This run uses the ASAP7 PDK with modified .lib files. The gates' delay, capacitance and power values were changed, so the results differ from those of the original ASAP7. The other PDK files (.lef, .gds, wire RC) are unchanged.

**config.mk**
```make
export PLATFORM = asap7
export DESIGN_NAME = from_boot_sequencer
export DESIGN_NICKNAME = d
export VERILOG_FILES = /design/src/rtl/from_boot_sequencer_pkg.sv /design/src/rtl/from_boot_sequencer.sv
export SDC_FILE = /design/constraint.sdc
export NUM_CORES = 1
export LEC_CHECK = 0
export BUFFER_PORTS_ARGS = -buffer_cell BUFx2_ASAP7_75t_R
export CAP_MARGIN = 30
export CORE_MARGIN = 1.5
export CORE_UTILIZATION = 47
export CORNER = TC
export DETAILED_ROUTE_END_ITERATION = 12
export PLACE_DENSITY = 0.78
export SKIP_LAST_GASP = 1
export SLEW_MARGIN = 25
export SYNTH_ARGS = -nofsm -noshare
export SYNTH_HDL_FRONTEND = slang
export SYNTH_SLANG_ARGS = --single-unit
export TC_NLDM_LIB_FILES = /design/modified/asap7sc7p5t_AO_RVT_TT_nldm_211120.lib /design/modified/asap7sc7p5t_INVBUF_RVT_TT_nldm_220122.lib /design/modified/asap7sc7p5t_OA_RVT_TT_nldm_211120.lib /design/modified/asap7sc7p5t_SIMPLE_RVT_TT_nldm_211120.lib /design/modified/asap7sc7p5t_SEQ_RVT_TT_nldm_220123.lib
export TNS_END_PERCENT = 10
```
**constraint.sdc**
```tcl
# times in ps, capacitances in fF
create_clock -name wb_clk_i -period 350 [get_ports wb_clk_i]
set_clock_uncertainty 10 [all_clocks]
set_input_delay 17.5 -clock wb_clk_i [delete_from_list [all_inputs] [get_ports wb_clk_i]]
set_output_delay 17.5 -clock wb_clk_i [all_outputs]
set_load 2 [all_outputs]
```
**src/rtl/from_boot_sequencer_pkg.sv**
```systemverilog
// Shared constants for the FROM boot sequencer.
// Also consumed by the FROM-image generation script.
package from_boot_sequencer_pkg;

    localparam logic [1:0] S_ISSUE = 2'd0;
    localparam logic [1:0] S_WAIT  = 2'd1;
    localparam logic [1:0] S_GAP   = 2'd2;
    localparam logic [1:0] S_RUN   = 2'd3;

    localparam logic [6:0] FBS_BASE_ADDR = 7'd0;
    localparam logic [6:0] FBS_COUNT     = 7'd16;
    localparam logic [7:0] FBS_TIMEOUT   = 8'd32;

endpackage

```
**src/rtl/from_boot_sequencer.sv**
```systemverilog
// Boot loader in front of the FROM slave: streams the config image out,
// verifies its checksum, then hands the slave over to the host.
module from_boot_sequencer
    import from_boot_sequencer_pkg::*;
#(
    parameter logic [6:0] BASE_ADDR = FBS_BASE_ADDR,
    parameter logic [6:0] COUNT     = FBS_COUNT,
    parameter logic [7:0] TIMEOUT   = FBS_TIMEOUT
) (
    input  logic        wb_clk_i,
    input  logic        wb_rst_i,
    input  logic        wb_cyc_i,
    input  logic        wb_stb_i,
    input  logic        wb_we_i,
    input  logic [15:0] wb_adr_i,
    input  logic [15:0] wb_dat_i,
    output logic [15:0] wb_dat_o,
    output logic        wb_ack_o,
    output logic        wbm_cyc_o,
    output logic        wbm_stb_o,
    output logic        wbm_we_o,
    output logic [15:0] wbm_adr_o,
    output logic [15:0] wbm_dat_o,
    input  logic [15:0] wbm_dat_i,
    input  logic        wbm_ack_i,
    output logic        cfg_we_o,
    output logic [6:0]  cfg_adr_o,
    output logic [7:0]  cfg_dat_o,
    input  logic        reload_i,
    output logic        boot_done_o,
    output logic        boot_err_o
);

    logic [1:0] state;
    logic [1:0] state_nxt;
    logic [6:0] idx;
    logic [7:0] sum;
    logic [7:0] timer;
    logic [7:0] timer_inc;
    logic [7:0] rd_byte;
    logic [7:0] sum_nxt;
    logic       m_cyc;
    logic       m_stb;
    logic [6:0] m_adr;
    logic       reload_pend;
    logic       reload_go;
    logic       host_busy;
    logic       last_byte;
    logic       timed_out;

    assign rd_byte   = wbm_dat_i[7:0];
    assign sum_nxt   = sum + rd_byte;
    assign last_byte = (idx == COUNT);

    // The timer counts the current wait cycle before comparing, so the
    // strobe stays up for exactly TIMEOUT cycles on a dead slave.
    assign timer_inc = (timer == TIMEOUT) ? timer : timer + 8'd1;
    assign timed_out = (timer_inc == TIMEOUT);

    // A pending reload never cuts an outstanding host access short.
    assign host_busy = wb_cyc_i & wb_stb_i;
    assign reload_go = (reload_pend | reload_i) & (~host_busy | wbm_ack_i);

    always_ff @(posedge wb_clk_i) begin
        if (wb_rst_i) begin
            state <= S_ISSUE;
        end else begin
            state <= state_nxt;
        end
    end

    always_comb begin
        state_nxt = state;
        unique case (state)
            S_ISSUE: state_nxt = S_WAIT;
            S_WAIT: begin
                if (wbm_ack_i) begin
                    state_nxt = last_byte ? S_RUN : S_GAP;
                end else if (timed_out) begin
                    state_nxt = S_RUN;
                end
            end
            S_GAP: state_nxt = S_ISSUE;
            S_RUN: begin
                if (reload_go) begin
                    state_nxt = S_ISSUE;
                end
            end
        endcase
    end

    always_ff @(posedge wb_clk_i) begin
        if (wb_rst_i) begin
            idx         <= '0;
            sum         <= '0;
            timer       <= '0;
            m_cyc       <= 1'b0;
            m_stb       <= 1'b0;
            m_adr       <= '0;
            cfg_we_o    <= 1'b0;
            cfg_adr_o   <= '0;
            cfg_dat_o   <= '0;
            boot_done_o <= 1'b0;
            boot_err_o  <= 1'b0;
            reload_pend <= 1'b0;
        end else begin
            cfg_we_o <= 1'b0;
            unique case (state)
                S_ISSUE: begin
                    m_cyc <= 1'b1;
                    m_stb <= 1'b1;
                    m_adr <= BASE_ADDR + idx;
                    timer <= '0;
                end
                S_WAIT: begin
                    timer <= timer_inc;
                    if (wbm_ack_i) begin
                        m_cyc <= 1'b0;
                        m_stb <= 1'b0;
                        if (last_byte) begin
                            boot_err_o  <= (sum_nxt != 8'd0);
                            boot_done_o <= 1'b1;
                        end else begin
                            cfg_we_o  <= 1'b1;
                            cfg_adr_o <= idx;
                            cfg_dat_o <= rd_byte;
                            sum       <= sum_nxt;
                            idx       <= idx + 7'd1;
                        end
                    end else if (timed_out) begin
                        m_cyc       <= 1'b0;
                        m_stb       <= 1'b0;
                        boot_err_o  <= 1'b1;
                        boot_done_o <= 1'b1;
                    end
                end
                S_GAP: begin
                end
                S_RUN: begin
                    if (reload_go) begin
                        boot_done_o <= 1'b0;
                        boot_err_o  <= 1'b0;
                        idx         <= '0;
                        sum         <= '0;
                        reload_pend <= 1'b0;
                    end else if (reload_i) begin
                        reload_pend <= 1'b1;
                    end
                end
            endcase
        end
    end

    always_comb begin
        wbm_cyc_o = m_cyc;
        wbm_stb_o = m_stb;
        wbm_we_o  = 1'b0;
        wbm_adr_o = {9'b0, m_adr};
        wbm_dat_o = '0;
        wb_ack_o  = 1'b0;
        wb_dat_o  = '0;
        if (state == S_RUN) begin
            wbm_cyc_o = wb_cyc_i;
            wbm_stb_o = wb_stb_i;
            wbm_we_o  = wb_we_i;
            wbm_adr_o = wb_adr_i;
            wbm_dat_o = wb_dat_i;
            wb_ack_o  = wbm_ack_i;
            wb_dat_o  = wbm_dat_i;
        end
    end

endmodule

```
**asap7_excerpts/config.mk**
```make
# Some lines of asap7/config.mk
# The design's config.mk overrides what is set with ?=.
export DONT_USE_CELLS          = *x1p*_ASAP7* *xp*_ASAP7*
export DONT_USE_CELLS          += SDF* ICG*
export MIN_ROUTING_LAYER       ?= M2
export MIN_CLK_ROUTING_LAYER   ?= M4
export MAX_ROUTING_LAYER       ?= M7
```
**asap7_excerpts/tech.lef**
```lef
# Some lines of asap7/lef/asap7_tech_1x_201209.lef
LAYER M2
  TYPE ROUTING ;
  DIRECTION HORIZONTAL ;
  WIDTH 0.018 ;
  PITCH 0.045 0.036 ;
END M2
LAYER M3
  TYPE ROUTING ;
  DIRECTION VERTICAL ;
  PITCH 0.036 ;
  WIDTH 0.018 ;
END M3
LAYER M4
  TYPE ROUTING ;
  DIRECTION HORIZONTAL ;
  PITCH 0.048 ;
  WIDTH 0.024 ;
END M4
LAYER M5
  TYPE ROUTING ;
  DIRECTION VERTICAL ;
  PITCH 0.048 ;
  WIDTH 0.024 ;
END M5
LAYER M6
  TYPE ROUTING ;
  DIRECTION HORIZONTAL ;
  PITCH 0.064 ;
  WIDTH 0.032 ;
END M6
LAYER M7
  TYPE ROUTING ;
  DIRECTION VERTICAL ;
  PITCH 0.064 ;
  WIDTH 0.032 ;
  TYPE ROUTING ;
  DIRECTION VERTICAL ;
END M7
# Some lines of asap7/lef/asap7sc7p5t_28_R_1x_220121a.lef
SITE asap7sc7p5t
  CLASS CORE ;
  SIZE 0.054 BY 0.270 ;
END asap7sc7p5t
```
**asap7_excerpts/setRC.tcl**
```tcl
# Some lines of asap7/setRC.tcl
# kohm/um and fF/um, for estimates until the routed wires are extracted.
set_layer_rc -layer M2 -resistance 4.62311E-02 -capacitance 1.84542E-01
set_layer_rc -layer M3 -resistance 3.63251E-02 -capacitance 1.53955E-01
set_layer_rc -layer M4 -resistance 2.03083E-02 -capacitance 1.89434E-01
set_layer_rc -layer M5 -resistance 1.93005E-02 -capacitance 1.71593E-01
set_layer_rc -layer M6 -resistance 1.18619E-02 -capacitance 1.76146E-01
set_layer_rc -layer M7 -resistance 1.25311E-02 -capacitance 1.47030E-01
set_wire_rc -signal -resistance 3.23151E-02 -capacitance 1.73323E-01
set_wire_rc -clock -resistance 5.13971E-02 -capacitance 1.44549E-01
```
**asap7_excerpts/modified/cells.lib**
```liberty
/* Modified .lib (not the original ASAP7 values) */
/* Excerpt of the modified library that the flow read. Cells: for some kinds of gate, the type with
   the most total area after synthesis (run 1). Some cells of the worst setup path after synthesis
   (run 1) are included. Delay tables are given for some arcs of that path, cut to the rows and
   columns near its slews and loads. Where several tables fit an arc's edges, the slowest sets its
   delay; tables that set no delay on this path are left out. Further tables are examples, with
   their first few index points only. All files have the units and conditions of the first.
   Everything else is left out. */
/* /design/modified/asap7sc7p5t_AO_RVT_TT_nldm_211120.lib (modified) */
library (asap7sc7p5t_AO_RVT_TT_nldm_211120) {
  delay_model : table_lookup;
  capacitive_load_unit (1,ff);
  leakage_power_unit : "1pW";
  time_unit : "1ps";
  voltage_unit : "1V";
  nom_voltage : 0.7;
  lu_table_template (delay_template_7x7_x1) {
    variable_1 : input_net_transition;
    variable_2 : total_output_net_capacitance;
  }
  cell (AO21x1_ASAP7_75t_R) {
    area : 0.08748;
    leakage_power () {
      value : 48.5332;
    }
    pin (Y) {
      direction : output;
      function : "(A1 * A2) + (B)";
      timing () {
        related_pin : "A1";
        timing_sense : positive_unate;
        timing_type : combinational;
        cell_rise (delay_template_7x7_x1) {
          index_1 ("5, 10, 20");
          index_2 ("0.72, 1.44, 2.88");
          values ( \
            "18.0065, 21.5407, 27.9627", \
            "19.203, 22.7355, 29.1516", \
            "21.4007, 24.937, 31.3662" \
          );
        }
      }
    }
    pin (A1) {
      direction : input;
      capacitance : 0.45594;
      rise_capacitance : 0.45594;
      fall_capacitance : 0.448933;
    }
    pin (A2) {
      direction : input;
      capacitance : 0.467416;
      rise_capacitance : 0.467416;
      fall_capacitance : 0.46708;
    }
    pin (B) {
      direction : input;
      capacitance : 0.468004;
      rise_capacitance : 0.462898;
      fall_capacitance : 0.468004;
    }
  }
}
/* /design/modified/asap7sc7p5t_INVBUF_RVT_TT_nldm_220122.lib (modified) */
library (asap7sc7p5t_INVBUF_RVT_TT_nldm_211120) {
  lu_table_template (delay_template_7x7_x1) {
    variable_1 : input_net_transition;
    variable_2 : total_output_net_capacitance;
  }
  cell (BUFx2_ASAP7_75t_R) {
    area : 0.0729;
    leakage_power () {
      value : 58.6632;
    }
    pin (Y) {
      direction : output;
      function : "A";
      timing () {
        related_pin : "A";
        timing_sense : positive_unate;
        timing_type : combinational;
        cell_rise (delay_template_7x7_x1) {
          index_1 ("5, 10, 20");
          index_2 ("1.44, 2.88, 5.76");
          values ( \
            "17.4819, 20.9046, 27.0723", \
            "19.317, 22.6678, 28.9485", \
            "22.6519, 26.0253, 32.1658" \
          );
        }
      }
    }
    pin (A) {
      direction : input;
      capacitance : 0.480851;
      rise_capacitance : 0.480851;
      fall_capacitance : 0.480807;
    }
  }
  cell (INVx1_ASAP7_75t_R) {
    area : 0.04374;
    leakage_power () {
      value : 19.9519;
    }
    pin (Y) {
      direction : output;
      function : "!A";
      timing () {
        related_pin : "A";
        timing_sense : negative_unate;
        timing_type : combinational;
        cell_fall (delay_template_7x7_x1) {
          index_1 ("5, 10, 20, 40, 80");
          index_2 ("0.72, 1.44");
          values ( \
            "5.1044, 7.13679", \
            "6.55607, 8.63566", \
            "8.59018, 11.3682", \
            "11.2786, 15.1492", \
            "14.7539, 20.1602" \
          );
        }
      }
    }
    pin (A) {
      direction : input;
      capacitance : 0.440149;
      rise_capacitance : 0.440149;
      fall_capacitance : 0.439949;
    }
  }
}
/* /design/modified/asap7sc7p5t_OA_RVT_TT_nldm_211120.lib (modified) */
library (asap7sc7p5t_OA_RVT_TT_nldm_211120) {
  lu_table_template (delay_template_7x7_x1) {
    variable_1 : input_net_transition;
    variable_2 : total_output_net_capacitance;
  }
  power_lut_template (power_template_7x7_x1) {
    variable_1 : input_transition_time;
    variable_2 : total_output_net_capacitance;
  }
  cell (OA211x2_ASAP7_75t_R) {
    area : 0.11664;
    leakage_power () {
      value : 102.99;
    }
    pin (Y) {
      direction : output;
      function : "(A1 * B * C) + (A2 * B * C)";
      internal_power () {
        related_pin : "C";
        when : "(!A1 * A2 * B)";
        rise_power (power_template_7x7_x1) {
          index_1 ("5, 10");
          index_2 ("1.44, 2.88, 5.76");
          values ( \
            "0.333885, 0.344853, 0.358865", \
            "0.330388, 0.341602, 0.356577" \
          );
        }
      }
    }
    pin (A1) {
      direction : input;
      capacitance : 0.453926;
      rise_capacitance : 0.449304;
      fall_capacitance : 0.453926;
    }
    pin (A2) {
      direction : input;
      capacitance : 0.480724;
      rise_capacitance : 0.480485;
      fall_capacitance : 0.480724;
    }
    pin (B) {
      direction : input;
      capacitance : 0.366245;
      rise_capacitance : 0.366245;
      fall_capacitance : 0.360421;
    }
    pin (C) {
      direction : input;
      capacitance : 0.376142;
      rise_capacitance : 0.376142;
      fall_capacitance : 0.368146;
    }
  }
  cell (OA31x2_ASAP7_75t_R) {
    area : 0.2187;
    pin (Y) {
      direction : output;
      function : "(A1 * B1) + (A2 * B1) + (A3 * B1)";
      timing () {
        related_pin : "A3";
        timing_sense : positive_unate;
        timing_type : combinational;
        cell_fall (delay_template_7x7_x1) {
          index_1 ("10, 20");
          index_2 ("1.44, 2.88, 5.76");
          values ( \
            "21.6851, 24.7719, 29.8333", \
            "24.1605, 27.2329, 32.2974" \
          );
        }
      }
    }
    pin (A1) {
      direction : input;
      capacitance : 0.820033;
      rise_capacitance : 0.804974;
      fall_capacitance : 0.820033;
    }
    pin (A2) {
      direction : input;
      capacitance : 0.824275;
      rise_capacitance : 0.810724;
      fall_capacitance : 0.824275;
    }
    pin (A3) {
      direction : input;
      capacitance : 0.989185;
      rise_capacitance : 0.989185;
      fall_capacitance : 0.987818;
    }
    pin (B1) {
      direction : input;
      capacitance : 0.466674;
      rise_capacitance : 0.466674;
      fall_capacitance : 0.459466;
    }
  }
}
/* /design/modified/asap7sc7p5t_SIMPLE_RVT_TT_nldm_211120.lib (modified) */
library (asap7sc7p5t_SIMPLE_RVT_TT_nldm_211120) {
  lu_table_template (delay_template_7x7_x1) {
    variable_1 : input_net_transition;
    variable_2 : total_output_net_capacitance;
  }
  power_lut_template (power_template_7x7_x1) {
    variable_1 : input_transition_time;
    variable_2 : total_output_net_capacitance;
  }
  cell (AND2x2_ASAP7_75t_R) {
    area : 0.08748;
    leakage_power () {
      value : 58.4165;
    }
    pin (Y) {
      direction : output;
      function : "(A * B)";
      timing () {
        related_pin : "B";
        timing_sense : positive_unate;
        timing_type : combinational;
        cell_fall (delay_template_7x7_x1) {
          index_1 ("10, 20");
          index_2 ("1.44, 2.88");
          values ( \
            "25.4584, 29.2857", \
            "29.9782, 33.7806" \
          );
        }
      }
      internal_power () {
        related_pin : "B";
        rise_power (power_template_7x7_x1) {
          index_1 ("5, 10, 20");
          index_2 ("1.44, 2.88, 5.76");
          values ( \
            "0.238132, 0.248913, 0.259952", \
            "0.233532, 0.244195, 0.255487", \
            "0.225247, 0.231435, 0.241283" \
          );
        }
      }
    }
    pin (A) {
      direction : input;
      capacitance : 0.357661;
      rise_capacitance : 0.357661;
      fall_capacitance : 0.347876;
    }
    pin (B) {
      direction : input;
      capacitance : 0.389478;
      rise_capacitance : 0.389258;
      fall_capacitance : 0.389478;
    }
  }
  cell (FAx1_ASAP7_75t_R) {
    area : 0.20412;
    pin (CON) {
      direction : output;
      function : "(!A * !B) + (!A * !CI) + (!B * !CI)";
      timing () {
        related_pin : "CI";
        timing_sense : negative_unate;
        timing_type : combinational;
        when : "(!A * B)";
        cell_rise (delay_template_7x7_x1) {
          index_1 ("10, 20, 40");
          index_2 ("0.72, 1.44");
          values ( \
            "18.868, 24.3249", \
            "21.7049, 27.2438", \
            "27.7137, 33.4489" \
          );
        }
      }
    }
    pin (SN) {
      direction : output;
      function : "(A * B * !CI) + (A * !B * CI) + (!A * B * CI) + (!A * !B * !CI)";
    }
    pin (A) {
      direction : input;
      capacitance : 1.58946;
      rise_capacitance : 1.58626;
      fall_capacitance : 1.58946;
    }
    pin (B) {
      direction : input;
      capacitance : 1.73714;
      rise_capacitance : 1.7364;
      fall_capacitance : 1.73714;
    }
    pin (CI) {
      direction : input;
      capacitance : 1.30018;
      rise_capacitance : 1.2983;
      fall_capacitance : 1.30018;
    }
  }
  cell (MAJx2_ASAP7_75t_R) {
    area : 0.13122;
    leakage_power () {
      value : 133.716;
    }
    pin (Y) {
      direction : output;
      function : "(A * B) + (A * C) + (B * C)";
    }
    pin (A) {
      direction : input;
      capacitance : 0.519928;
      rise_capacitance : 0.519611;
      fall_capacitance : 0.519928;
    }
    pin (B) {
      direction : input;
      capacitance : 0.981108;
      rise_capacitance : 0.97333;
      fall_capacitance : 0.981108;
    }
    pin (C) {
      direction : input;
      capacitance : 0.834339;
      rise_capacitance : 0.834339;
      fall_capacitance : 0.833615;
    }
  }
  cell (NAND2x1_ASAP7_75t_R) {
    area : 0.08748;
    leakage_power () {
      value : 32.8448;
    }
    pin (Y) {
      direction : output;
      function : "(!A) + (!B)";
      timing () {
        related_pin : "A";
        timing_sense : negative_unate;
        timing_type : combinational;
        cell_rise (delay_template_7x7_x1) {
          index_1 ("5, 10");
          index_2 ("0.72, 1.44, 2.88");
          values ( \
            "8.50922, 10.9399, 15.6807", \
            "9.91585, 12.4263, 17.1513" \
          );
        }
      }
    }
    pin (A) {
      direction : input;
      capacitance : 0.92087;
      rise_capacitance : 0.92087;
      fall_capacitance : 0.887193;
    }
    pin (B) {
      direction : input;
      capacitance : 0.921008;
      rise_capacitance : 0.919624;
      fall_capacitance : 0.921008;
    }
  }
  cell (NOR2x1_ASAP7_75t_R) {
    area : 0.08748;
    leakage_power () {
      value : 55.8027;
    }
    pin (Y) {
      direction : output;
      function : "(!A * !B)";
      timing () {
        related_pin : "A";
        timing_sense : negative_unate;
        timing_type : combinational;
        cell_rise (delay_template_7x7_x1) {
          index_1 ("5, 10, 20");
          index_2 ("0.72, 1.44, 2.88");
          values ( \
            "7.97669, 10.388, 15.1384", \
            "9.26898, 11.6994, 16.4744", \
            "11.3208, 14.0251, 18.8258" \
          );
        }
      }
    }
    pin (A) {
      direction : input;
      capacitance : 1.05143;
      rise_capacitance : 1.01193;
      fall_capacitance : 1.05143;
    }
    pin (B) {
      direction : input;
      capacitance : 1.06804;
      rise_capacitance : 1.06804;
      fall_capacitance : 1.06545;
    }
  }
  cell (OR3x1_ASAP7_75t_R) {
    area : 0.08748;
    leakage_power () {
      value : 42.4782;
    }
    pin (Y) {
      direction : output;
      function : "(A) + (B) + (C)";
    }
    pin (A) {
      direction : input;
      capacitance : 0.615169;
      rise_capacitance : 0.615169;
      fall_capacitance : 0.612988;
    }
    pin (B) {
      direction : input;
      capacitance : 0.575184;
      rise_capacitance : 0.563413;
      fall_capacitance : 0.575184;
    }
    pin (C) {
      direction : input;
      capacitance : 0.575482;
      rise_capacitance : 0.562612;
      fall_capacitance : 0.575482;
    }
  }
  cell (OR5x1_ASAP7_75t_R) {
    area : 0.11664;
    pin (Y) {
      direction : output;
      function : "(A) + (B) + (C) + (D) + (E)";
      timing () {
        related_pin : "E";
        timing_sense : positive_unate;
        timing_type : combinational;
        cell_fall (delay_template_7x7_x1) {
          index_1 ("5, 10");
          index_2 ("0.72, 1.44");
          values ( \
            "49.5167, 54.4845", \
            "50.7178, 55.6456" \
          );
        }
      }
    }
    pin (A) {
      direction : input;
      capacitance : 0.537327;
      rise_capacitance : 0.537327;
      fall_capacitance : 0.535909;
    }
    pin (B) {
      direction : input;
      capacitance : 0.488454;
      rise_capacitance : 0.476482;
      fall_capacitance : 0.488454;
    }
    pin (C) {
      direction : input;
      capacitance : 0.486726;
      rise_capacitance : 0.474412;
      fall_capacitance : 0.486726;
    }
    pin (D) {
      direction : input;
      capacitance : 0.487381;
      rise_capacitance : 0.475323;
      fall_capacitance : 0.487381;
    }
    pin (E) {
      direction : input;
      capacitance : 0.526182;
      rise_capacitance : 0.513249;
      fall_capacitance : 0.526182;
    }
  }
  cell (XNOR2x2_ASAP7_75t_R) {
    area : 0.16038;
    leakage_power () {
      value : 106.442;
    }
    pin (Y) {
      direction : output;
      function : "(A * B) + (!A * !B)";
      timing () {
        related_pin : "B";
        timing_sense : negative_unate;
        timing_type : combinational;
        when : "!A";
        cell_rise (delay_template_7x7_x1) {
          index_1 ("10, 20, 40");
          index_2 ("1.44, 2.88, 5.76");
          values ( \
            "46.093, 51.1776, 60.4898", \
            "50.7194, 55.8425, 65.1569", \
            "58.3869, 63.5054, 72.8159" \
          );
        }
      }
    }
    pin (A) {
      direction : input;
      capacitance : 0.700312;
      rise_capacitance : 0.697243;
      fall_capacitance : 0.700312;
    }
    pin (B) {
      direction : input;
      capacitance : 0.677051;
      rise_capacitance : 0.677051;
      fall_capacitance : 0.601754;
    }
  }
}
/* /design/modified/asap7sc7p5t_SEQ_RVT_TT_nldm_220123.lib (modified) */
library (asap7sc7p5t_SEQ_RVT_TT_nldm_220123) {
  lu_table_template (delay_template_7x7) {
    variable_1 : input_net_transition;
    variable_2 : total_output_net_capacitance;
  }
  power_lut_template (passive_power_template_7x1) {
    variable_1 : input_transition_time;
  }
  cell (DFFHQNx1_ASAP7_75t_R) {
    area : 0.2916;
    leakage_power () {
      value : 124.058;
    }
    pin (QN) {
      direction : output;
      function : "IQN";
      timing () {
        related_pin : "CLK";
        timing_sense : non_unate;
        timing_type : rising_edge;
        cell_rise (delay_template_7x7) {
          index_1 ("5, 10, 20");
          index_2 ("0.72, 1.44, 2.88, 5.76");
          values ( \
            "37.9773, 41.9244, 48.3529, 59.132", \
            "39.3752, 43.3267, 49.7565, 60.5342", \
            "42.0144, 45.967, 52.3961, 63.1747" \
          );
        }
      }
    }
    pin (CLK) {
      direction : input;
      capacitance : 0.346557;
      rise_capacitance : 0.346361;
      fall_capacitance : 0.346557;
      internal_power () {
        when : "(!D * !QN)";
        fall_power (passive_power_template_7x1) {
          index_1 ("5, 10");
          values ( \
            "0.723035, 0.71871" \
          );
        }
      }
    }
    pin (D) {
      direction : input;
      capacitance : 0.40794;
      rise_capacitance : 0.40794;
      fall_capacitance : 0.405665;
    }
    ff (IQN,IQNN) {
      clocked_on : "CLK";
      next_state : "!D";
    }
  }
}
```
The following results are with the modified .lib, not the original.
# Word level (Yosys, flattened, before mapping)
# Index checks and enable logic that the tools add are counted.
dict set report classes {
  addsub 3
  mul 0
  n_div 0
  n_lt_le_gt_ge 0
  eq_ne 11
  shifts 0
  muxes 36
  bitwise_logic 8
  reduce_logical 12
}
# cell count
set op_table {}
lappend op_table {{$mux 16} 3}
lappend op_table {{$mux 8} 4}
lappend op_table {{$pmux 8 s2} 2}
lappend op_table {{$mux 7} 3}
lappend op_table {{$eq 8x6->1 const B} 2}
lappend op_table {{$mux 1} 16}
lappend op_table {{$pmux 7 s2} 1}
lappend op_table {{$add 8x1->8 const B} 1}
lappend op_table {{$add 8x8->8} 1}
lappend op_table {{$pmux 2 s4} 1}
lappend op_table {{$reduce_and 4->1} 2}
lappend op_table {{$reduce_bool 8->1} 1}
lappend op_table {{$add 7x1->7 const B} 1}
lappend op_table {{$eq 7x5->1 const B} 1}
lappend op_table {{$mux 2} 3}
lappend op_table {{$ne 2x2->1 const B} 3}
lappend op_table {{$ne 3x3->1 const B} 2}
lappend op_table {{$pmux 1 s2} 3}
lappend op_table {{$reduce_and 2->1} 3}
lappend op_table {{$reduce_bool 2->1} 3}
lappend op_table {{$eq 2x2->1 const B} 2}
lappend op_table {{$not 1->1} 4}
lappend op_table {{$reduce_and 3->1} 1}
lappend op_table {{$reduce_or 3->1} 1}
lappend op_table {{other kinds (4)} 6}
dict set report word_totals {
  reg_bits 52
  latch_bits 0
  ramBits 0
  rom_bits 0
  inputBits 55
  output_inout_bits 70
  wordCells 82
  memories 0
}

# Logic depth before layout (Yosys ltp)
# Gate-level depths: netlist (run 1).
dict set report logic_depth {
  word_depth 6
  depth_mapped 9
  ltp_nobuf 9
}

# Worst setup path before layout (run 1)
# No wires, ideal clock.
dict set report synth_timing {
  path_type {flip-flop to flip-flop}
  startpoint {register sum[0]}
  endpoint {register boot_err_o}
  setup_ps 4.6
  arrival_ps 336.0
  required_time_ps 335.4
  slack_ps -0.6
  stages_incl_launch_ff 10
  n_path_buf 0
  synth_period_minus_slack_ps 350.6
  path_cell_list {DFFHQNx1 INVx1 AND2x2 FAx1 XNOR2x2 XNOR2x2 AND4x1 INVx1 OR5x1 OA31x2}
}
dict set report synth_between {
  elab_chain_cells 5
}
# item line
set synth_lines {}
lappend synth_lines {{start, declared} from_boot_sequencer.sv:37} ;# logic [7:0] sum;
lappend synth_lines {{start signal, assigned} from_boot_sequencer.sv:127} ;# sum <= sum_nxt;
lappend synth_lines {{$add 8x8->8} from_boot_sequencer.sv:52} ;# assign sum_nxt = sum + rd_byte;
lappend synth_lines {{$reduce_bool 8->1} from_boot_sequencer.sv:121} ;# boot_err_o <= (sum_nxt != 8'd0);
lappend synth_lines {{$mux 1} from_boot_sequencer.sv:120} ;# if (last_byte) begin
lappend synth_lines {{$mux 1} from_boot_sequencer.sv:117} ;# if (wbm_ack_i) begin
lappend synth_lines {{$pmux 1 s2} from_boot_sequencer.sv:108} ;# unique case (state)
lappend synth_lines {{end signal, assigned} from_boot_sequencer.sv:121}
lappend synth_lines {{end, declared} from_boot_sequencer.sv:31} ;# output logic boot_err_o
# No other way between the ends. The select of a mux whose other input is x is not followed.
# A chain may end at the register's enable or synchronous reset.

# Worst setup path in the final report (run 1)
# Same ends and word-level chain as after synthesis.

# Use of the excerpt's cells after synthesis (run 1)
# lib_cell count total_area_um2
set synth_cells_by_type {}
lappend synth_cells_by_type {DFFHQNx1 52 15.163}
lappend synth_cells_by_type {AND2x2 57 4.986}
lappend synth_cells_by_type {OA211x2 29 3.383}
lappend synth_cells_by_type {BUFx2 42 3.062}
lappend synth_cells_by_type {NAND2x1 25 2.187}
lappend synth_cells_by_type {INVx1 46 2.012}
lappend synth_cells_by_type {AO21x1 21 1.837}
lappend synth_cells_by_type {NOR2x1 21 1.837}
lappend synth_cells_by_type {XNOR2x2 10 1.604}
lappend synth_cells_by_type {OR3x1 14 1.225}
lappend synth_cells_by_type {MAJx2 2 0.262}
lappend synth_cells_by_type {OR5x1 2 0.233}
lappend synth_cells_by_type {OA31x2 1 0.219}
lappend synth_cells_by_type {FAx1 1 0.204}
lappend synth_cells_by_type {{types not in the excerpt (23)} 83 9.156}
lappend synth_cells_by_type {total 406 47.370}

# Slew, load and delay along the worst setup path after synthesis (run 1)
# No wires, ideal clock.
dict set report synth_path_start {
  path_type {flip-flop to flip-flop}
  launch_clk_at_ps 0.0
}
# lib_cell arc edge_in_out input_transition_ps fanout load_cap_fF arc_delay_ps
set synth_path_arcs {}
lappend synth_path_arcs {DFFHQNx1 {CLK to QN} {rise to rise} 0.0 4 2.56 45.5}
lappend synth_path_arcs {INVx1 {A to Y} {rise to fall} 27.9 2 1.38 12.6}
lappend synth_path_arcs {AND2x2 {B to Y} {fall to fall} 13.6 1 1.30 26.7}
lappend synth_path_arcs {FAx1 {CI to CON} {fall to rise} 11.8 2 1.21 23.1}
lappend synth_path_arcs {XNOR2x2 {B to Y} {rise to fall} 39.3 1 0.60 61.8}
lappend synth_path_arcs {XNOR2x2 {B to Y} {fall to rise} 14.2 2 1.47 48.2}
lappend synth_path_arcs {AND4x1 {C to Y} {rise to rise} 19.7 1 0.44 37.3}
lappend synth_path_arcs {INVx1 {A to Y} {rise to fall} 15.7 1 0.53 7.0}
lappend synth_path_arcs {OR5x1 {E to Y} {fall to fall} 6.9 1 0.99 51.8}
lappend synth_path_arcs {OA31x2 {A3 to Y} {fall to fall} 19.8 1 0.41 21.9}
dict set report synth_path_end {
  arrival_ps 336.0
  required_time_ps 335.4
  slack_ps -0.6
}

The following results are with the modified .lib, not the original.
==> run summary, run 1 <==
commonest non-fill, non-tap cell in the layout: BUFx2
IO Pins: 125
TNS Setup: 0 ps
Crit path largest cell delay: 63 ps
Ant. Diodes: 0
Fmax: 2885 MHz
Sink Count: 52
worst-path maximum fanout: 2
Worst slew margin: 0.6168
Synth warnings: 1
Worst R2R Setup Slack: 3 ps
chip width: 13.04 µm
CTS root buffer: BUFx2
initial core utilization: 0.4878
Slew Viols, Final: 0
Worst path slowest cell: XNOR2x2
Net Count, Synth: 462
TritonCTS clock tree: built
worst slack at placement: 7.245 ps
Avg Cell Area, Syn: 0.1167 µm²
Setup crit end: boot_err_o
fin crit share: 0.9903
crit path kind: register to register
Area growth syn-to-layout: 19.05%
Detailed Place HPWL: 836.4 µm
DR DRC count: 0
status: finished clean
die height: 13.04 µm
PwrDens: 8996 nW/µm²
most frequent cells in the layout: BUFx2 (136), AND2x2 (56), DFFHQNx1 (52)
CP arrival: 389 ps
leading area contributor after synthesis: DFFHQNx1
sequential element share of the synthesized area: 0.3201
Worst-path clk slew: 38 ps
first-pass GRT wire length: 1605 µm
PortBufs: 124
design area: 56.40 µm²
Final nets: 557
FP Rows: 36
Placer Congestion: 0.5271
Crit. End Element: register
Post-Route WL: 1038 µm
Max Buffers Root-to-Sink: 2
# fillers: 514
#FFs+latches synth: 52
largest net degree at the start of global routing: 61
final setup vio count: 0
Total GRT Usage: 0.07160
hold_sp: wbm_dat_i[3]
CP startpoint: sum[0]
H-tree levels: 2
via count: 3672
number of library cell types mapped by synthesis: 37
worst vdd ir: 2.944 mV
Util after Layout: 0.5808
Setup crit start kind: register
top post-synthesis cells by area: DFFHQNx1 (32%), AND2x2 (11%), OA211x2 (7.1%)
worst hold path class: input port to register
Top Family by Delay on Critical Path: XOR/XNOR gates
vias in the first global route: 3417
fin worst setup slack: 3.390 ps
wire per inst: 1.808 µm
Final min period: 346.6 ps
Synth Instances: 406
drt pass-1 iters: 3
Critical Path Most Common Cell: XNOR2x2
Reg-to-Reg Start: sum[0]
vias per cell: 6.397
Yosys top cell area share: 0.3201
Critical Path RT: 392 ps
Area after DPL: 55.11 µm²
final hold violations: 0
die area: 170.0 µm²
CP Buf/Inv Count: 2
unrepaired setup endpoints after global routing: yes
critical path, cell by cell: INVx2 > AND2x4 > FAx1 > XNOR2x2 > XNOR2x2 > AND4x1 > INVx1 > OR5x1 > OA31x2
Cell Area, Synth: 47.37 µm²
Clock Latency Late Sink: 54 ps
core area: 97.10 µm²
P_leak: 26.42 nW
total grt overflow: 0
Worst-Margin Slew: 122.6 ps
Final ANT Viol Nets: 0
cell depth of the worst flop-to-flop path: 9
DRT iter0 DRCs: 100
Max-Cap Viols: 0
FF-to-FF End: boot_err_o
share of cells above drive strength 1: 0.5538
Crit. path cell count: 9
Inserted Clock Buffers: 5
## final cells by class
class / instances / area [µm²] / share of cell area
sequential: 52 / 15.16 / 0.2689
inverter: 50 / 2.260 / 0.04007
timing repair buffer: 140 / 10.34 / 0.1833
clock inverter: 2 / 0.08748 / 0.001551
clock buffer: 6 / 0.5395 / 0.009566
tap: 72 / 2.100 / 0.03723
multi-input combinational: 252 / 25.91 / 0.4594
## layer usage
layer | vias to the layer above | wire (µm) | global-route usage
M1 | 1482 | - | -
M2 | 1891 | 404 | 0.1667
M3 | 234 | 461 | 0.1379
M4 | 65 | 115 | 0.02323
M5 | 0 | 56 | 0.02120
M6 | 0 | 0 | 0
M7 | - | 0 | 0
## state kept, by name, summed over array words and instances (netlist names)
name	count
boot_done_o	1
boot_err_o	1
cfg_adr_o	7
cfg_dat_o	8
cfg_we_o	1
idx	7
m_adr	7
m_stb	1
reload_pend	1
state	2
sum	8
timer	8
## synthesized netlist by cell type, drive strengths merged
| cell type | count |
|---|---|
| AO211 | 1 |
| AND5 | 1 |
| OAI21 | 6 |
| NAND2 | 25 |
| AOI22 | 1 |
| AO221 | 1 |
| FA | 1 |
| AO22 | 2 |
| BUF | 52 |
| AOI21 | 5 |
| OA21 | 12 |
| OR3 | 15 |
| NOR2 | 21 |
| XNOR2 | 12 |
| OA211 | 29 |
| AND2 | 59 |
| MAJ | 2 |
| OR2 | 7 |
| XOR2 | 4 |
| AND4 | 2 |
| OR4 | 1 |
| NOR3 | 1 |
| AO21 | 21 |
| DFFHQN | 52 |
| OR5 | 2 |
| AO32 | 7 |
| AND3 | 13 |
| INV | 50 |
| OA31 | 1 |
## power breakdown
group | switching [mW] | total (mW) | leakage, nW | internal (mW)
clock | 0.0424 | 0.0813 | 0.269 | 0.0389
sequential | 0.0103 | 0.257 | 6.24 | 0.247
combinational | 0.0602 | 0.169 | 19.9 | 0.108
total | 0.113 | 0.507 | 26.4 | 0.394
## worst register-to-register path, stage by stage (launching register included)
cell	delay, ps
DFFHQNx1	50
INVx2	9
AND2x4	23
FAx1	25
XNOR2x2	63
XNOR2x2	49
AND4x1	38
INVx1	8
OR5x1	48
OA31x2	23
## cell families (layout without fill, tap and decap cells)
logic type,count (synthesis),after routing,share of synthesized area
xor+xnor,16,16,0.05479
simple gates,147,147,0.2792
buf+inv,102,198,0.1342
flops,52,52,0.3201
compound gates,86,86,0.2019
fa+ha+maj,3,3,0.009849
## repair_timing
item | in CTS | in global routing
setup buffers | 0 | 1
hold buffers | 6 | 1
gates resized for setup | 0 | 1
endpoints found under the setup margin | 0 | 1
hold endpoints to repair | 11 | 1
## metrics by stage
step                      hold slack, ps  power [mW]  cells
after floorplan                    32.51      0.4057    406
after global placement             39.75      0.4331    558
after detailed placement           40.16      0.4343    558
after CTS                         0.1453      0.5089    572
after global routing              0.6929      0.5207    574
final                              2.913      0.5073    574
## how the worst min path moves through the flow
stage                              end  cells past startpoint
after floorplan            reload_pend                      3
after global placement        timer[6]                      2
after detailed placement      timer[6]                      2
after CTS                 cfg_adr_o[4]                      4
after global routing      cfg_dat_o[3]                      4
final                     cfg_dat_o[3]                      4
Note: power is estimated with default switching activity, not from simulation.
==> run 2, diff against run 1 <==
--- a/config.mk
+++ b/config.mk
@@ -8,9 +8,10 @@
 export BUFFER_PORTS_ARGS = -buffer_cell BUFx2_ASAP7_75t_R
 export CAP_MARGIN = 30
 export CORE_MARGIN = 1.5
-export CORE_UTILIZATION = 47
+export CORE_UTILIZATION = 49
 export CORNER = TC
 export DETAILED_ROUTE_END_ITERATION = 12
+export HOLD_SLACK_MARGIN = 6.0
 export PLACE_DENSITY = 0.78
 export SKIP_LAST_GASP = 1
 export SLEW_MARGIN = 25
==> constraint.sdc (replaced) <==
# times in ps, capacitances in fF
create_clock -name wb_clk_i -period 410 [get_ports wb_clk_i]
set_clock_uncertainty 10 [all_clocks]
set_input_delay 20.5 -clock wb_clk_i [delete_from_list [all_inputs] [get_ports wb_clk_i]]
set_output_delay 20.5 -clock wb_clk_i [all_outputs]
set_load 2 [all_outputs]
The following results are with the modified .lib, not the original.
==> run 2 against run 1 <==
Net effect:
- worst setup slack gained 40 ps
- highest routed layer unchanged
- sequential cell count stayed put
- cell count fell by 0.70%
- fmax down 5.4%
- combinational power shrank 17%
- clock-buffer cell count shrank 1
- clock power fell by 20%
- wire length grew 0.96%
- register-to-register slack gained 40 ps
- first-iteration DRC count shrank 3.0%
- largest cell class unchanged
- non-clock buffer count is 2 lower
- power is 16% lower
==> run summary, run 2 (same netlist as run 1, synthesis figures left out) <==
status: finished clean (unchanged)
CP arrival: 411 ps (was 389 ps)
Reg-to-Reg Start: sum[0] (unchanged)
die height: 12.83 µm (was 13.04 µm)
worst hold path class: input port to register (unchanged)
DRT iter0 DRCs: 97 (was 100)
Final min period: 366.3 ps (was 346.6 ps)
Ant. Diodes: 0 (unchanged)
wire per inst: 1.839 µm (was 1.808 µm)
most frequent cells in the layout: BUFx2 (141), AND2x2 (57), DFFHQNx1 (52) (was BUFx2 (136), AND2x2 (56), DFFHQNx1 (52))
Sink Count: 52 (unchanged)
Worst-Margin Slew: 151.8 ps (was 122.6 ps)
hold path cells: 5 (was 4)
Worst R2R Setup Slack: 44 ps (was 3 ps)
cell depth of the worst flop-to-flop path: 9 (unchanged)
IO Pins: 125 (unchanged)
total grt overflow: 0 (unchanged)
DR DRC count: 0 (unchanged)
Crit. End Element: register (unchanged)
drt pass-1 iters: 4 (was 3)
Fmax: 2730 MHz (was 2885 MHz)
post-CTS setup buffers: 0 (unchanged)
largest net degree at the start of global routing: 61 (unchanged)
PwrDens: 7610 nW/µm² (was 8996 nW/µm²)
share of cells above drive strength 1: 0.5520 (was 0.5538)
Max-Cap Viols: 0 (unchanged)
worst-path maximum fanout: 4 (was 2)
vias per cell: 6.342 (was 6.397)
Inserted Clock Buffers: 5 (unchanged)
chip width: 12.83 µm (was 13.04 µm)
Hold Crit Endpoint: reload_pend (was cfg_dat_o[3])
Detailed Place HPWL: 827.3 µm (was 836.4 µm)
Total GRT Usage: 0.07533 (was 0.07160)
Worst slew margin: 0.5258 (was 0.6168)
die area: 164.7 µm² (was 170.0 µm²)
Worst-path clk slew: 42 ps (was 38 ps)
P_leak: 26.02 nW (was 26.42 nW)
fin crit share: 0.8935 (was 0.9903)
PortBufs: 124 (unchanged)
initial core utilization: 0.5129 (was 0.4878)
FF-to-FF End: boot_err_o (unchanged)
first-pass GRT wire length: 1666 µm (was 1605 µm)
Area growth syn-to-layout: 18.19% (was 19.05%)
via count: 3615 (was 3672)
vias in the first global route: 3437 (was 3417)
Min Hold Slack: 9.767 ps (was 2.913 ps)
commonest non-fill, non-tap cell in the layout: BUFx2 (unchanged)
Clock Latency Late Sink: 55 ps (was 54 ps)
core area: 92.36 µm² (was 97.10 µm²)
worst vdd ir: 2.404 mV (was 2.944 mV)
TritonCTS clock tree: built (unchanged)
FP Rows: 35 (was 36)
# fillers: 517 (was 514)
Final ANT Viol Nets: 0 (unchanged)
H-tree levels: 2 (unchanged)
crit path kind: register to register (unchanged)
final setup vio count: 0 (unchanged)
Slew Viols, Final: 0 (unchanged)
Critical Path RT: 455 ps (was 392 ps)
hold_sp: reload_i (was wbm_dat_i[3])
Final nets: 555 (was 557)
Max Buffers Root-to-Sink: 2 (unchanged)
unrepaired setup endpoints after global routing: no (was yes)
TNS Setup: 0 ps (unchanged)
final hold violations: 0 (unchanged)
Placer Congestion: 0.5432 (was 0.5271)
CTS root buffer: BUFx2 (unchanged)
biggest regs: cfg_dat_o x8, sum x8, timer x8 (unchanged)
Setup crit start kind: register (unchanged)
post-cts sizing count: 0 (unchanged)
Post-Route WL: 1048 µm (was 1038 µm)
run 2: cell types whose count changed in the layout (fill, tap and decap cells not counted), sizes merged:
cell / delta
BUF: -3
INV: +1
run 2: report_power, final:
part,switching [mW],internal (mW),total (mW),leakage [nW]
Sequential,0.00929,0.211,0.220,6.24
Clock,0.0405,0.0243,0.0648,0.246
Combinational,0.0504,0.0908,0.141,19.5
run 2: area by class of cell:
type	instances	area [µm²]	area share
clock buffers	5	0.3645	0.006510
multi-input cells	252	25.85	0.4617
repair buffers	138	10.09	0.1802
flip-flops and latches	52	15.16	0.2708
well taps	70	2.041	0.03646
clock inverters	3	0.2333	0.004167
inverters	50	2.245	0.04010
run 2: per-layer routing:
layer	track usage	vias to the layer above	part of all wire	wire, µm
M7	0	-	0	0
M6	0	0	0	0
M5	0.01914	0	0.041	43
M4	0.03652	48	0.12	126
M3	0.1407	220	0.43	451
M2	0.1727	1869	0.41	427
M1	-	1478	-	-
run 2: metrics by stage:
stage / setup slack, ps / instances / power, mW / instance area, µm² / utilization
global route: 31.23 / 570 / 0.4387 / 55.99 / 0.6062
finish: 43.67 / 570 / 0.4261 / 55.99 / 0.6062
global placement: 54.38 / 550 / 0.3670 / 54.51 / 0.5902
detailed placement: 49.35 / 550 / 0.3679 / 54.51 / 0.5902
CTS: 42.95 / 568 / 0.4272 / 55.84 / 0.6046
floorplan: 59.36 / 406 / 0.3462 / 47.37 / -
run 2: worst max path at each step:
stage,start,endpoint,slack (ps),cells after the start
after floorplan,sum[0],boot_err_o,59,9
after global placement,sum[0],boot_err_o,54,9
after detailed placement,sum[0],boot_err_o,49,9
after CTS,sum[0],boot_err_o,43,9
after global routing,sum[0],boot_err_o,31,9
final,sum[0],boot_err_o,44,9
run 2: critical path, stage by stage, from the launching register on:
cell and delay (ps):
DFFHQNx1 57, INVx1 13, AND2x2 28, FAx1 24, XNOR2x2 63, XNOR2x2 49
AND4x1 39, INVx1 8, OR5x1 53, OA31x2 22
run 2: repair_timing:
action	4_1_cts	5_1_grt
endpoints found under the hold margin	14	2
hold buffers	10	2
endpoints found under the setup margin	0	0
==> run 3, diff against run 2 <==
--- a/config.mk
+++ b/config.mk
@@ -12,7 +12,7 @@
 export CORNER = TC
 export DETAILED_ROUTE_END_ITERATION = 12
 export HOLD_SLACK_MARGIN = 6.0
-export PLACE_DENSITY = 0.78
+export PLACE_DENSITY = 0.74
 export SKIP_LAST_GASP = 1
 export SLEW_MARGIN = 25
 export SYNTH_ARGS = -nofsm -noshare
The following results are with the modified .lib, not the original.
==> run 3 against run 2 <==
Net effect:
- non-clock buffer count decreased by 1
- worst setup slack improved by 4.6 ps
- sequential power about the same
- critical path type unchanged
- largest cell class unchanged
==> run summary, run 3 (same netlist as run 1, synthesis figures left out) <==
Worst-Margin Slew: 156.1 ps (was 151.8 ps)
fin crit share: 0.8823 (was 0.8935)
post-cts sizing count: 0 (unchanged)
P_leak: 26.01 nW (was 26.02 nW)
first-pass GRT wire length: 1634 µm (was 1666 µm)
Sink Count: 52 (unchanged)
FP Rows: 35 (unchanged)
chip width: 12.83 µm (unchanged)
Crit path largest cell delay: 63 ps (about the same)
die height: 12.83 µm (unchanged)
Final ANT Viol Nets: 0 (unchanged)
Final Power: 0.4282 mW (was 0.4261 mW)
Max Buffers Root-to-Sink: 2 (unchanged)
drt pass-1 iters: 4 (unchanged)
Top Family by Delay on Critical Path: simple AND/OR/NAND/NOR gates (unchanged)
total grt overflow: 0 (unchanged)
Placer Congestion: 0.5464 (was 0.5432)
Worst-path clk slew: 39 ps (was 42 ps)
status: finished clean (unchanged)
vias per cell: 6.327 (was 6.342)
DRT iter0 DRCs: 133 (was 97)
post-CTS setup buffers: 0 (unchanged)
hold_sp: wbm_dat_i[1] (was reload_i)
Switching Share: 0.2369 (was 0.2350)
biggest regs: cfg_dat_o x8, sum x8, timer x8 (unchanged)
Total GRT Usage: 0.07425 (was 0.07533)
Final min period: 361.7 ps (was 366.3 ps)
Crit. End Element: register (unchanged)
largest net degree at the start of global routing: 61 (unchanged)
critical path, cell by cell: INVx1 > AND2x2 > FAx1 > XNOR2x2 > XNOR2x2 > AND4x1 > INVx1 > OR5x1 > OA31x2 (unchanged)
CP arrival: 411 ps (about the same)
crit path kind: register to register (unchanged)
sequential power share: 0.514 (was 0.517)
Worst R2R Setup Slack: 48 ps (was 44 ps)
M3 WL: 449 µm (was 451 µm)
share of cells above drive strength 1: 0.5531 (was 0.5520)
FF-to-FF End: boot_err_o (unchanged)
Fmax: 2765 MHz (was 2730 MHz)
hold path cells: 3 (was 5)
Sw Pwr: 0.1015 mW (was 0.1001 mW)
DR DRC count: 0 (unchanged)
Critical Path RT: 459 ps (was 455 ps)
Logic pwr share: 0.330 (was 0.331)
Detailed Place HPWL: 820 µm (was 827.3 µm)
wire per inst: 1.837 µm (was 1.839 µm)
via count: 3600 (was 3615)
Post-CTS Hold Fix Bufs: 11 (was 10)
most frequent cells in the layout: BUFx2 (140), AND2x2 (57), DFFHQNx1 (52) (was BUFx2 (141), AND2x2 (57), DFFHQNx1 (52))
core area: 92.36 µm² (unchanged)
Hold Crit Endpoint: cfg_dat_o[1] (was reload_pend)
Reg-to-Reg Start: sum[0] (unchanged)
Clock Latency Late Sink: 57 ps (was 55 ps)
commonest non-fill, non-tap cell in the layout: BUFx2 (unchanged)
die area: 164.7 µm² (unchanged)
Slew Viols, Final: 0 (unchanged)
share of total power in the clock network: 0.157 (was 0.152)
final hold violations: 0 (unchanged)
cell depth of the worst flop-to-flop path: 9 (unchanged)
worst vdd ir: 2.535 mV (was 2.404 mV)
H-tree levels: 2 (unchanged)
unrepaired setup endpoints after global routing: no (unchanged)
TNS Setup: 0 ps (unchanged)
Worst slew margin: 0.5122 (was 0.5258)
Final nets: 554 (was 555)
Worst path slowest cell: XNOR2x2 (unchanged)
Non-Filler Instances: 569 (was 570)
PortBufs: 124 (unchanged)
final setup vio count: 0 (unchanged)
IO Pins: 125 (unchanged)
Ant. Diodes: 0 (unchanged)
TritonCTS clock tree: built (unchanged)
Setup crit start kind: register (unchanged)
Inst Count DP: 550 (unchanged)
CP Buf/Inv Count: 2 (unchanged)
Max-Cap Viols: 0 (unchanged)
initial core utilization: 0.5129 (unchanged)
P_int: 0.3267 mW (was 0.3259 mW)
Post-Route WL: 1045 µm (was 1048 µm)
vias in the first global route: 3323 (was 3437)
CTS root buffer: BUFx2 (unchanged)
worst-path maximum fanout: 4 (unchanged)
Area growth syn-to-layout: 18.53% (was 18.19%)
Inserted Clock Buffers: 5 (unchanged)
worst hold path class: input port to register (unchanged)
M4 Routed Length: 121 µm (was 126 µm)
M2 Wirelength: 426 µm (was 427 µm)
PwrDens: 7627 nW/µm² (was 7610 nW/µm²)
## run 3: changes by cell type in the layout (fill, tap and decap cells not counted), sizes merged
cell     before  now
INV          53   52
CKINVDC       0    1
BUF         143  142
## run 3: stage by stage
step / util / instance area [µm²] / hold slack (ps) / setup WS [ps]
final: 0.6079 / 56.15 / 8.150 / 48.27
after global routing: 0.6079 / 56.15 / 6.707 / 44.29
after CTS: 0.6079 / 56.15 / 7.510 / 48.48
after detailed placement: 0.5902 / 54.51 / 43.43 / 48.52
after global placement: 0.5902 / 54.51 / 42.17 / 52.24
after floorplan: - / 47.37 / 35.51 / 59.36
## run 3: area by class of cell
class / count / area, µm²
inverter: 50 / 2.245
timing repair buffer: 137 / 10.02
multi-input combinational: 252 / 25.85
tap: 70 / 2.041
clock buffer: 5 / 0.3645
clock inverter: 3 / 0.4666
sequential: 52 / 15.16
fill: 508 / 36.22
## run 3: routing by layer
layer	track usage	part of all wire	vias up
M1	-	-	1476
M2	0.1748	0.41	1855
M3	0.1370	0.43	220
M4	0.03120	0.12	49
M5	0.02064	0.045	0
M6	0	0	0
M7	0	0	-
## run 3: worst max-delay path by stage
stage               startpoint         end  cells past startpoint
global placement        sum[0]  boot_err_o                      9
detailed placement      sum[0]  boot_err_o                      9
floorplan               sum[0]  boot_err_o                      9
finish                  sum[0]  boot_err_o                      9
CTS                     sum[0]  boot_err_o                      9
global route            sum[0]  boot_err_o                      9
## run 3: power groups by stage
stage	Clock (mW)	Combinational [mW]	Sequential (mW)
2_1_floorplan	0	0.120	0.226
6_report	0.0672	0.141	0.220
3_5_place_dp	0	0.139	0.229
3_3_place_gp	0	0.138	0.229
5_1_grt	0.0710	0.148	0.221
4_1_cts	0.0673	0.142	0.220
## run 3: worst reg2reg max path: stages, from the launching register on
cell and delay (ps):
DFFHQNx1 56, INVx1 14, AND2x2 28, FAx1 25, XNOR2x2 63, XNOR2x2 49
AND4x1 38, INVx1 8, OR5x1 53, OA31x2 22
